$ cat src/rtl/gcttt_pkg.sv
// Shared types and defaults for the grid coordinate queue.
package gcttt_pkg;

    localparam int COORD_W_DEF    = 4;
    localparam int GRID_CELLS_DEF = 9;

    typedef logic [COORD_W_DEF-1:0] coord_t;

    // Interrupt handshake state
    // IDLE    | queue empty, no request raised
    // PENDING | entry waiting, ipu_int asserted
    // ACKED   | head popped, waiting for int_ack to fall
    typedef enum logic [1:0] {
        ST_IDLE    = 2'd0,
        ST_PENDING = 2'd1,
        ST_ACKED   = 2'd2
    } gq_state_e;

endpackage

$ cat src/rtl/coord_sync_fifo.sv
// Synchronous FIFO with head/tail peek and a look-ahead of the next head.
module coord_sync_fifo #(
    parameter int WIDTH = 4,
    parameter int DEPTH = 4,
    localparam int PW = $clog2(DEPTH),
    localparam int CW = $clog2(DEPTH + 1)
) (
    input  logic             clk,
    input  logic             rst,
    input  logic             push,
    input  logic             pop,
    input  logic [WIDTH-1:0] wdata,
    output logic [WIDTH-1:0] head,
    output logic [WIDTH-1:0] tail,
    output logic [WIDTH-1:0] head_nxt,
    output logic [CW-1:0]    count,
    output logic [CW-1:0]    count_nxt,
    output logic             full,
    output logic             empty
);

    logic [WIDTH-1:0] mem_q [DEPTH];
    logic [PW-1:0]    wr_ptr_q, wr_ptr_d;
    logic [PW-1:0]    rd_ptr_q, rd_ptr_d;
    logic [CW-1:0]    count_q, count_d;
    logic [PW-1:0]    tail_ptr;

    // Pointer advance with explicit wrap (DEPTH need not be a power of two) and occupancy update
    always_comb begin
        wr_ptr_d = wr_ptr_q;
        rd_ptr_d = rd_ptr_q;
        count_d  = count_q;
        if (push) wr_ptr_d = (wr_ptr_q == PW'(DEPTH - 1)) ? '0 : wr_ptr_q + 1'b1;
        if (pop)  rd_ptr_d = (rd_ptr_q == PW'(DEPTH - 1)) ? '0 : rd_ptr_q + 1'b1;
        case ({push, pop})
            2'b10:   count_d = count_q + 1'b1;
            2'b01:   count_d = count_q - 1'b1;
            default: count_d = count_q;
        endcase
        tail_ptr = (wr_ptr_q == '0) ? PW'(DEPTH - 1) : wr_ptr_q - 1'b1;
        // the slot being written this cycle is not in mem_q yet, so bypass it
        head_nxt = (push && (wr_ptr_q == rd_ptr_d)) ? wdata : mem_q[rd_ptr_d];
    end

    // Pointer and count registers
    always_ff @(posedge clk) begin
        if (rst) begin
            wr_ptr_q <= '0;
            rd_ptr_q <= '0;
            count_q  <= '0;
        end else begin
            wr_ptr_q <= wr_ptr_d;
            rd_ptr_q <= rd_ptr_d;
            count_q  <= count_d;
        end
    end

    // Storage write; contents are don't-care until pointed at by count
    always_ff @(posedge clk) begin
        if (push) mem_q[wr_ptr_q] <= wdata;
    end

    assign head      = mem_q[rd_ptr_q];
    assign tail      = mem_q[tail_ptr];
    assign count     = count_q;
    assign count_nxt = count_d;
    assign full      = (count_q == CW'(DEPTH));
    assign empty     = (count_q == '0);

endmodule

$ cat src/rtl/grid_coord_queue.sv
// Coordinate queue between IPU and proc: write filters, interrupt handshake, sticky errors.
//
// state   | meaning
// IDLE    | nothing pending, ipu_int low
// PENDING | head valid, ipu_int high, next int_ack pops
// ACKED   | pop done, ignore int_ack until it falls
module grid_coord_queue
    import gcttt_pkg::*;
#(
    parameter int COORD_W    = COORD_W_DEF,
    parameter int DEPTH      = 4,
    parameter int GRID_CELLS = GRID_CELLS_DEF,
    parameter int DUP_FILTER = 1,
    localparam int CW = $clog2(DEPTH + 1)
) (
    input  logic               clk,
    input  logic               rst,
    input  logic               write_en,
    input  logic [COORD_W-1:0] coord_in,
    input  logic               int_ack,
    input  logic               clr_err,
    output logic               ipu_int,
    output logic [COORD_W-1:0] grid_coord,
    output logic [CW-1:0]      count,
    output logic               overflow,
    output logic               bad_coord
);

    gq_state_e          state_q, state_d;
    logic               ipu_int_q, ipu_int_d;
    logic [COORD_W-1:0] grid_coord_q, grid_coord_d;
    logic               overflow_q, overflow_d;
    logic               bad_coord_q, bad_coord_d;

    logic               in_range, is_dup, wr_ok, push, pop;
    logic [COORD_W-1:0] fifo_head, fifo_tail, fifo_head_nxt;
    logic [CW-1:0]      fifo_count, fifo_count_nxt;
    logic               fifo_full, fifo_empty;

    coord_sync_fifo #(
        .WIDTH (COORD_W),
        .DEPTH (DEPTH)
    ) u_fifo (
        .clk       (clk),
        .rst       (rst),
        .push      (push),
        .pop       (pop),
        .wdata     (coord_in),
        .head      (fifo_head),
        .tail      (fifo_tail),
        .head_nxt  (fifo_head_nxt),
        .count     (fifo_count),
        .count_nxt (fifo_count_nxt),
        .full      (fifo_full),
        .empty     (fifo_empty)
    );

    // Write filtering; the dup compare uses the tail as it stands before any same-cycle pop
    always_comb begin
        in_range = int'(coord_in) < GRID_CELLS;
        is_dup   = (DUP_FILTER != 0) && !fifo_empty && (coord_in == fifo_tail);
        pop      = (state_q == ST_PENDING) && int_ack;
        wr_ok    = write_en && in_range && !is_dup;
        push     = wr_ok && (!fifo_full || pop);
    end

    // Sticky flags: a same-cycle set beats clr_err
    always_comb begin
        overflow_d  = (wr_ok && fifo_full && !pop) || (overflow_q && !clr_err);
        bad_coord_d = (write_en && !in_range) || (bad_coord_q && !clr_err);
    end

    // Next head shown on grid_coord; holds the last value once the queue drains
    always_comb begin
        grid_coord_d = grid_coord_q;
        if (pop) begin
            if (fifo_count_nxt != '0) grid_coord_d = fifo_head_nxt;
        end else if (fifo_empty) begin
            if (push) grid_coord_d = coord_in;
        end else begin
            grid_coord_d = fifo_head;
        end
    end

    // Interrupt handshake next state; ipu_int is a registered decode of it
    always_comb begin
        state_d = state_q;
        case (state_q)
            ST_IDLE:    if (fifo_count_nxt != '0) state_d = ST_PENDING;
            ST_PENDING: if (int_ack) state_d = ST_ACKED;
            ST_ACKED:   if (!int_ack) state_d = (fifo_count_nxt != '0) ? ST_PENDING : ST_IDLE;
            default:    state_d = ST_IDLE;
        endcase
        ipu_int_d = (state_d == ST_PENDING);
    end

    // Control registers; reset overrides everything
    always_ff @(posedge clk) begin
        if (rst) begin
            state_q      <= ST_IDLE;
            ipu_int_q    <= 1'b0;
            grid_coord_q <= '0;
            overflow_q   <= 1'b0;
            bad_coord_q  <= 1'b0;
        end else begin
            state_q      <= state_d;
            ipu_int_q    <= ipu_int_d;
            grid_coord_q <= grid_coord_d;
            overflow_q   <= overflow_d;
            bad_coord_q  <= bad_coord_d;
        end
    end

    assign ipu_int    = ipu_int_q;
    assign grid_coord = grid_coord_q;
    assign count      = fifo_count;
    assign overflow   = overflow_q;
    assign bad_coord  = bad_coord_q;

endmodule

$ cat config.mk
export PLATFORM = asap7
export DESIGN_NAME = grid_coord_queue
export DESIGN_NICKNAME = d
export VERILOG_FILES = /design/src/rtl/gcttt_pkg.sv /design/src/rtl/coord_sync_fifo.sv /design/src/rtl/grid_coord_queue.sv
export SDC_FILE = /design/constraint.sdc
export NUM_CORES = 1
export LEC_CHECK = 0
export ABC_AREA = 1
export BUFFER_PORTS_ARGS = -buffer_cell BUFx3_ASAP7_75t_R
export CORE_AREA = 1 1 9.1 9.3
export CORNER = TC
export CTS_CLUSTER_SIZE = 12
export DETAILED_ROUTE_END_ITERATION = 10
export DIE_AREA = 0 0 10.1 10.3
export GPL_TIMING_DRIVEN = 1
export PLACE_DENSITY = 0.8
export SLEW_MARGIN = 20
export SYNTH_ARGS = -nofsm -noshare
export SYNTH_HDL_FRONTEND = slang
export SYNTH_SLANG_ARGS = --single-unit
$ cat constraint.sdc
# times in ps, capacitances in fF
create_clock -name clk -period 527 [get_ports clk]
set_input_delay 26.35 -clock clk [delete_from_list [all_inputs] [get_ports clk]]
set_output_delay 26.35 -clock clk [all_outputs]
set_load 2 [all_outputs]
==> flow_summary.toml, run 1 <==
[worst_setup_path]
crit_path_top_delay_cell = "DFFHQNx1"
cp.arrival_ps = 510
path_class = "register to register"
worstSetupEndpointType = "register"
worst_ep_required_time_ps = 565
setup.worst_path.start_class = "register"
r2r-start = "u_fifo.wr_ptr_q[1]"
cpMostUsedCell = "NAND2x1"
crit_chain = "BUFx3 > NAND2x2 > NOR2x1 > NOR2x1 > NAND2x1 > AND2x4 > NOR2x2 > INVx2 > OAI21x1 > NOR2x2 > AOI21x1 > NAND2x1 > NAND2x1 > NAND2x1 > OAI21x1 > NAND3x1 > AOI21x1"
reg2reg_to = "grid_coord[2]"
cpPeakStageDelay_ps = 55
rrSetupSlack_ps = 55
reg2reg_depth = 17
crit_path_max_fanout = 17

[synthesis]
syn_area_um2 = 38.2
yosysSeqAreaShare_pct = 23.7
avgSynthCellArea_um2 = 0.116
synth_cell_types = 27
synthCells = 330
syn_nets = 339
ys_seq_elements = 31
yosys_warnings = 1

[clock_tree]
clock_path_buffers = 2
cts_sinks = 31
clk_pin_slew_ps = 35
cts_made_buffers = 5
cts_resized = 0
cts_max_level = 2
insertion_delay_ps = 53
hold_buffers = 6
cts-root-buf = "BUFx2"
cts_tree = "done"
cts_setup_buffers = 0

[layout]
drive_above_1_share_pct = 19.1
utilization_pct = 63.8
final_nets = 359
antennaDiodeCount = 0
fillers = 369
area_delta_synth_final_pct = 8.90
fin_area_um2 = 41.6

[power]
switching_share_pct = 43.7
max-vdd-ir-drop_v = 0.00203
clockPowerShare_pct = 14.2
p_seq_share_pct = 31.2
p_leak_nw = 33.9
total_power_w = 0.000436
power.switching_w = 0.000190
p_int_w = 0.000245
combPwrFrac_pct = 54.6
power.density_nw_per_um2 = 10500

[sta]
worst_pin_slew_ps = 110
setup_violations = 0
slew_violations = 0
clock.fmax_ghz = 2.12
rsz0062_at_grt = "no"
max_slew_margin_pct = 65.6
layout_min_cycle_time_ps = 472
hold_ws_ps = 8.40
finalSetupTns_ps = 0
hold_viol_final = 0
final.setup_skew_ps = 5.33
fin_crit_sh_pct = 89.5

[run]
maxCapViolCount = 0

[worst_hold_path]
min_from = "rst"
hp-class = "input port to register"
whs_path_depth = 3
min_to = "grid_coord[3]"

[global_route]
first_global_vias = 2490
grt_pass1_wl_mm = 1.15
grt_use_total_pct = 8.63
grt_max_degree = 18
grt_remaining_overflow = 0

[floorplan]
die_w_um = 10.1
die_h_um = 10.3
io_pins = 19
rows = 30
die-area_um2 = 104
initial_utilization_pct = 58.5
core_area_um2 = 65.2

[status]
status = "complete, no violations"

[drt]
via_per_inst = 6.52
wl_per_cell_um = 1.71
remaining_drc_errors = 0
detail-route-antenna-nets = 0
first_pass_iters = 4
num_vias = 2681
drt_wl_total_um = 701
drt_iter0_drc = 35

[placed_design]
routabilityCongestion = 0.566
io_buffers = 18
dpl_cell_area_um2 = 40.1
dp_hpwl_um = 568
==> flip-flops by register name, indices dropped and copies added, names as in the netlist <==
name             flops
u_fifo.mem_q        16
u_fifo.rd_ptr_q      2
state_q              2
grid_coord           4
u_fifo.wr_ptr_q      2
u_fifo.count         3
bad_coord            1
overflow             1
==> how the worst max path moves through the flow <==
stage	cells past startpoint	slack, ps	endpoint	start
2_1_floorplan	17	111	grid_coord[0]	u_fifo.wr_ptr_q[1]
3_3_place_gp	17	67	grid_coord[0]	u_fifo.wr_ptr_q[1]
3_5_place_dp	17	62	grid_coord[2]	u_fifo.wr_ptr_q[1]
4_1_cts	17	59	grid_coord[2]	u_fifo.wr_ptr_q[1]
5_1_grt	17	38	grid_coord[0]	u_fifo.wr_ptr_q[1]
6_report	17	55	grid_coord[2]	u_fifo.wr_ptr_q[1]
==> cell usage after synthesis <==
master    instances  area (µm²)
NAND2x1          47        4.11
INVx1            44        1.92
AO21x1           43        3.76
NOR2x1           41        3.59
DFFHQNx1         31        9.04
NAND3x1          17        2.73
OAI21x1          17        1.98
AND3x1           10       0.875
BUFx2            10       0.729
NOR3x1           10        1.60
AOI21x1           9        1.05
OA21x2            9       0.919
AND2x2            7       0.612
XOR2x2            6       0.962
AO32x1            5       0.583
OAI22x1           5       0.729
NOR2x2            4       0.583
BUFx12f           3       0.787
NAND2x2           2       0.292
OR3x1             2       0.175
XOR2x1            2       0.350
AND2x4            1       0.146
AOI22x1           1       0.146
BUFx3             1      0.0875
BUFx6f            1       0.146
INVx11            1       0.190
INVx2             1      0.0583
==> layout by cell type (no fill, tap or decap), drive strengths merged <==
cell type / count
OR3: 2
NOR2: 45
NAND3: 17
AO32: 5
NAND2: 49
INV: 46
XOR2: 8
NOR3: 10
OAI21: 17
OAI22: 5
AND2: 8
OA21: 9
AND3: 10
AOI22: 1
BUF: 36
AOI21: 9
DFFHQN: 31
AO21: 43
==> cells by family after synthesis <==
group                  count (synthesis)  share of synthesized area [%]
AO/OA/AOI/OAI                         89                           24.0
flip-flops                            31                           23.7
XOR/XNOR                               8                           3.44
AND/OR/NAND/NOR                      141                           38.6
buffers and inverters                 61                           10.3
==> critical path: cells and delay by family (launching register included) <==
family | cells | cell delay, ps
AOI/OAI and AO/OA | 4 | 115
buffers and inverters | 2 | 56
DFF | 1 | 55
and+or+nand+nor | 11 | 224
==> power groups by stage <==
stage | logic, W | registers, W | clock network, W
after global routing | 0.000250 | 0.000138 | 0.0000639
after global placement | 0.000235 | 0.000139 | 0
after floorplan | 0.000219 | 0.000130 | 0
final | 0.000238 | 0.000136 | 0.0000618
after CTS | 0.000238 | 0.000136 | 0.0000617
after detailed placement | 0.000237 | 0.000139 | 0
==> layout make-up <==
type / count / area, µm² / area share [%]
inverter: 46 / 2.17 / 5.23
timing repair buffer: 28 / 2.36 / 5.68
clock buffer: 8 / 1.04 / 2.49
multi-input combinational: 238 / 25.2 / 60.6
sequential: 31 / 9.04 / 21.8
tap: 60 / 1.75 / 4.21
==> layer usage <==
| layer | GRT usage (%) | up-vias | routed length [µm] |
|---|---|---|---|
| M6 | 0 | 0 | 0 |
| M5 | 1.67 | 0 | 13 |
| M1 | - | 1109 | - |
| M7 | 0 | - | 0 |
| M3 | 17.5 | 145 | 350 |
| M2 | 20.1 | 1410 | 263 |
| M4 | 2.43 | 17 | 73 |
==> stage by stage <==
stage               std cells  setup slack (ps)
floorplan                 330               111
detailed placement        397              62.2
global route              411              37.8
global placement          397              66.9
CTS                       411              59.0
finish                    411              55.4
No activity file was read; power rests on OpenSTA's default activity.
==> inputs of run 2 (changes only) <==
- CORE_AREA: 1 1 9.1 9.3 -> 0.8 0.8 8.9 9.1
- DIE_AREA: 0 0 10.1 10.3 -> 0 0 9.7 9.9
- clock period: 527 -> 555 ps (I/O delays scaled with it)
==> run 2 against run 1 <==
- flip-flop and latch count did not move
- die area down 7.7%
- first-iteration DRC count is 97% higher
- sequential share of layout area grew 0.28 points
- sequential power shrank 4%
- highest routed layer unchanged
==> flow_summary.toml, run 2 (synthesis results as in run 1) <==
[clock_tree]
cts_tree = "done"
clock_path_buffers = 2
cts_made_buffers = 5
cts-root-buf = "BUFx2"
cts_sinks = 31
clk_pin_slew_ps = 31
cts_max_level = 2
insertion_delay_ps = 52
cts_setup_buffers = 0

[placed_design]
routabilityCongestion = 0.620
dp_hpwl_um = 588
io_buffers = 18
dp_slack_ps = 77.3
post-place-cells = 397
dpl_cell_area_um2 = 40.1

[global_route]
grt_pass1_wl_mm = 1.18
first_global_vias = 2542
grt_remaining_overflow = 0
grt_use_total_pct = 9.67
grt_max_degree = 18

[run]
maxCapViolCount = 0

[layout]
largest_reg_flops = 16
regArea_um2 = 9.04
mostFrequentLayoutCell = "NAND2x1"
mostFrequentLayoutCells = "NAND2x1 (47), INVx1 (44), AO21x1 (43), NOR2x1 (41), DFFHQNx1 (31)"
fin_area_um2 = 41.0
multiInputGateArea_um2 = 25.2
area_delta_synth_final_pct = 7.53
regMostFlops = "u_fifo.mem_q"
final_nets = 359
antennaDiodeCount = 0
fillers = 347
drive_above_1_share_pct = 18.9
fin_cells = 410

[drt]
drt_iter0_drc = 69
route.m4.wl_um = 55
wl_m2_um = 267
via_per_inst = 6.56
remaining_drc_errors = 0
first_pass_iters = 4
wl_per_cell_um = 1.78
wl_m3_um = 387
drt_wl_total_um = 728
num_vias = 2689
detail-route-antenna-nets = 0

[power]
power.density_nw_per_um2 = 9540
combPwrFrac_pct = 57.8
p_seq_share_pct = 33.2
power.switching_w = 0.000180
max-vdd-ir-drop_v = 0.00186
switching_share_pct = 46.0
clockPowerShare_pct = 9.0
p_int_w = 0.000211
p_leak_nw = 33.0

[worst_setup_path]
worstSetupEndpointType = "register"
crit_path_top_delay_cell = "DFFHQNx1"
setup.worst_path.start_class = "register"
crit_chain = "BUFx3 > INVx11 > NOR2x2 > INVx1 > OAI21x1 > OAI21x1 > NAND2x1 > NAND3x1 > OAI21x1 > NOR2x2 > AOI21x1 > NAND2x1 > NAND2x1 > NAND2x1 > OAI21x1 > NAND3x1 > AOI21x1"
cpPeakStageDelay_ps = 59
path_class = "register to register"
cp.arrival_ps = 521
crit_path_max_fanout = 13
worst_ep_required_time_ps = 594

[sta]
fin_ws_ps = 72.6
final.setup_skew_ps = 4.15
rsz0062_at_grt = "no"
hold_viol_final = 0
layout_min_cycle_time_ps = 482
hold_ws_ps = 9.73
finalSetupTns_ps = 0
max_slew_margin_pct = 65.3
worst_pin_slew_ps = 111
setup_violations = 0
clock.fmax_ghz = 2.07
fin_crit_sh_pct = 86.9
slew_violations = 0

[floorplan]
die-area_um2 = 96.0
die_h_um = 9.90
io_pins = 19
core_area_um2 = 65.2
initial_utilization_pct = 58.5
die_w_um = 9.70
rows = 30

[status]
status = "complete, no violations"

[worst_hold_path]
hp-class = "input port to register"
==> run 2: final timing paths <==
kind | start | end | slack (ps) | depth (start not counted)
worst max-delay path | u_fifo.wr_ptr_q[0] | grid_coord[0] | 73 | 17
worst min-delay path | rst | grid_coord[3] | 10 | 3
worst max register to register | u_fifo.wr_ptr_q[0] | grid_coord[0] | 73 | 17
worst min register to register | u_fifo.wr_ptr_q[0] | u_fifo.wr_ptr_q[0] | 67 | 2
==> run 2: area by class of cell <==
class                      instances  area share, %
clock buffer                       6           1.07
clock inverter                     1          0.178
inverter                          46           5.29
multi-input combinational        238           61.4
sequential                        31           22.0
tap                               60           4.26
timing repair buffer              28           5.76
==> run 2: per-stage QoR <==
step / utilization, % / total power (W)
4_1_cts: 62.8 / 0.000392
5_1_grt: 63.0 / 0.000407
2_1_floorplan: - / 0.000332
3_5_place_dp: 61.5 / 0.000358
6_report: 63.0 / 0.000391
3_3_place_gp: 61.5 / 0.000355
==> run 2: power by group through the flow <==
stage,clock [W],sequential (W),combinational (W)
final,0.0000352,0.000130,0.000226
after global routing,0.0000380,0.000132,0.000237
after CTS,0.0000355,0.000130,0.000226
after detailed placement,0,0.000133,0.000225
after global placement,0,0.000133,0.000222
after floorplan,0,0.000124,0.000208
==> run 2: per-layer routing <==
metal,vias up,part of all wire (%),track usage [%]
M7,-,0,0
M6,0,0,0
M5,0,2.5,2.37
M4,19,7.6,2.07
M3,129,53,21.3
M2,1434,37,20.7
M1,1107,-,-
==> run 2: what timing repair did <==
action                    in CTS  in global routing
hold endpoints to repair      13                  2
hold buffers                   5                  1
resized for setup              0                  0
==> run 2: worst max-delay path, delay by kind of cell (launching register included) <==
| kind | cells | cell delay (ps) |
|---|---|---|
| AOI/OAI and AO/OA | 6 | 158 |
| buffers and inverters | 3 | 84 |
| DFF | 1 | 59 |
| and+or+nand+nor | 8 | 162 |
==> inputs of run 3 (changes only) <==
- CORE_AREA: 0.8 0.8 8.9 9.1 -> 0.8 0.8 8.7 8.9
- DIE_AREA: 0 0 9.7 9.9 -> 0 0 9.5 9.7
- PLACE_DENSITY: 0.8 -> 0.79
- SYNTH_HIERARCHICAL: default -> 1
- SYNTH_MINIMUM_KEEP_SIZE: default -> 0
==> run 3 against run 2 <==
- sequential share of layout area increased by 0.90 points
- highest routed layer unchanged
- sequential power is 10% higher
- critical path type unchanged
- critical path depth increased by 2
- cell area fell by 3.9%
- largest power group unchanged
==> flow_summary.toml, run 3 <==
[status]
status = "complete, no violations"

[synthesis]
yosysSeqAreaShare_pct = 25.3
syn_area_um2 = 35.7
synth_most_common_cell = "INVx1"
synth_ff_type = "DFFHQNx1"
avgSynthCellArea_um2 = 0.116
synth_top_cell_area_share_pct = 25.3
yosys-top-cells-count = "INVx1 (43), NOR2x1 (38), AO21x1 (36)"
synth_cell_types = 32
synthCells = 307
syn_nets = 316
synth_top_area_cell = "DFFHQNx1"
yosys_warnings = 33
synthArstFlopShare_pct = 0
ys_seq_elements = 31
synth.area.top_cells = "DFFHQNx1 (25%), NOR2x1 (9.3%), AO21x1 (8.8%), AOI21x1 (7.2%), NAND2x1 (6.4%)"

[sta]
finalSetupTns_ps = 0
final.setup_skew_ps = 4.85
worst_pin_slew_ps = 129
slew_violations = 0
hold_viol_final = 0
rsz0062_at_grt = "no"
layout_min_cycle_time_ps = 517
clock.fmax_ghz = 1.93
setup_violations = 0
max_slew_margin_pct = 59.6
fin_crit_sh_pct = 93.2
hold_ws_ps = 6.61
fin_ws_ps = 37.7

[floorplan]
die_w_um = 9.50
rows = 29
die-area_um2 = 92.2
initial_utilization_pct = 57.9
io_pins = 19
die_h_um = 9.70
core_area_um2 = 61.7

[global_route]
first_global_vias = 2293
grt_use_total_pct = 8.88
grt_pass1_wl_mm = 1.04
grt_remaining_overflow = 0
grt_max_degree = 20

[clock_tree]
cts_tree = "done"
cts_setup_buffers = 0
cts_made_buffers = 5
cts_max_level = 2
insertion_delay_ps = 52
clk_pin_slew_ps = 32
cts_sinks = 31
cts_resized = 0
cts-root-buf = "BUFx2"
clock_path_buffers = 2
hold_buffers = 3

[drt]
wl_m3_um = 333
wl_m2_um = 247
route.m4.wl_um = 38
wl_per_cell_um = 1.62
remaining_drc_errors = 0
drt_iter0_drc = 75
drt_wl_total_um = 630
first_pass_iters = 3
detail-route-antenna-nets = 0
num_vias = 2463
via_per_inst = 6.33

[worst_setup_path]
reg2reg_depth = 19
cp.arrival_ps = 556
r2r-start = "u_fifo/wr_ptr_q[1]"
crit_path_max_fanout = 10
path_class = "register to register"
rrSetupSlack_ps = 38
setup.worst_path.start_class = "register"
worst_ep_required_time_ps = 593
reg2reg_to = "grid_coord[2]"
setup.worst_path.end = "grid_coord[2]"
crit_start = "u_fifo/wr_ptr_q[1]"
worstSetupEndpointType = "register"

[layout]
area_delta_synth_final_pct = 10.4
regMostFlops = "u_fifo/mem_q"
largest_reg_flops = 16
drive_above_1_share_pct = 20.8
mostFrequentLayoutCell = "INVx1"
mostFrequentLayoutCells = "INVx1 (43), NOR2x1 (38), AO21x1 (36), DFFHQNx1 (31), NAND2x1 (26)"
antennaDiodeCount = 0
final_nets = 339

[placed_design]
dp_slack_ps = 43.6
io_buffers = 18
routabilityCongestion = 0.530
dp_hpwl_um = 488

[power]
max-vdd-ir-drop_v = 0.00217
power.density_nw_per_um2 = 11800
p_leak_nw = 31.6

[run]
maxCapViolCount = 0

[worst_hold_path]
hp-class = "input port to register"
## run 3: cell count changes in the layout (fill, tap and decap cells not counted), moves of 5 or more
cell | previous run | this run
AND3x1 | 10 | 16
AO21x1 | 43 | 36
AO22x1 | 0 | 5
AO32x1 | 5 | 0
AOI21x1 | 9 | 22
INVx2 | 1 | 6
NAND2x1 | 47 | 26
NAND3x1 | 17 | 11
NOR3x1 | 10 | 1
OA21x2 | 9 | 4
OR3x1 | 2 | 7
## run 3: layout make-up
class                           count  area [µm²]
Multi-Input combinational cell    212        22.4
Clock buffer                        8        1.08
Sequential cell                    31        9.04
Inverter                           51        2.74
Tap cell                           58        1.69
Fill cell                         357        22.3
Timing Repair Buffer               29        2.43
## run 3: stage by stage
stage | power [W] | util (%) | cell area, µm² | std cells
5_1_grt | 0.000483 | 63.9 | 39.4 | 389
3_5_place_dp | 0.000405 | 61.3 | 37.8 | 374
6_report | 0.000464 | 63.9 | 39.4 | 389
4_1_cts | 0.000465 | 63.4 | 39.1 | 385
3_3_place_gp | 0.000403 | 61.3 | 37.8 | 374
2_1_floorplan | 0.000379 | - | 35.7 | 307
## run 3: worst min-delay path by stage
| stage | slack [ps] | endpoint | depth (start not counted) | startpoint |
|---|---|---|---|---|
| 2_1_floorplan | 25 | u_fifo/count[0] | 1 | rst |
| 3_3_place_gp | 56 | ipu_int | 2 | rst |
| 3_5_place_dp | 56 | ipu_int | 2 | rst |
| 5_1_grt | 4 | bad_coord | 4 | write_en |
| 4_1_cts | 1 | u_fifo/mem_q[1][3] | 2 | coord_in[3] |
| 6_report | 7 | bad_coord | 4 | write_en |
## run 3: cell families after synthesis
| group | share of synthesized area, % |
|---|---|
| compound gates | 26.1 |
| simple gates | 33.4 |
| xor+xnor | 3.35 |
| buf+inv | 11.9 |
| flops | 25.3 |
## run 3: critical path, stage by stage (launching register included)
cell and delay (ps):
DFFHQNx1 90, INVx2 21, NOR2x1 19, AO22x1 34, OR3x1 31, XOR2x1 29
NOR2x2 15, INVx2 8, OAI21x1 21, NOR2x1 28, INVx1 22, NOR2x1 17
NOR2x1 21, XOR2x2 33, INVx1 11, NOR2x1 14, AND3x4 36, INVx2 20
NAND3x1 14, AOI21x1 14
## run 3: where the power goes
part	internal (W)	switching [W]
logic	0.000113	0.000148
clock network	0.0000362	0.0000246
registers	0.000112	0.0000312
## run 3: per-layer routing
metal	vias to the layer above	track usage, %	share of wire, %
M1	1028	-	-
M2	1332	19.6	39
M3	91	18.8	53
M4	12	2.43	6.0
M5	0	2.06	1.6
M6	0	0	0
M7	-	0	0
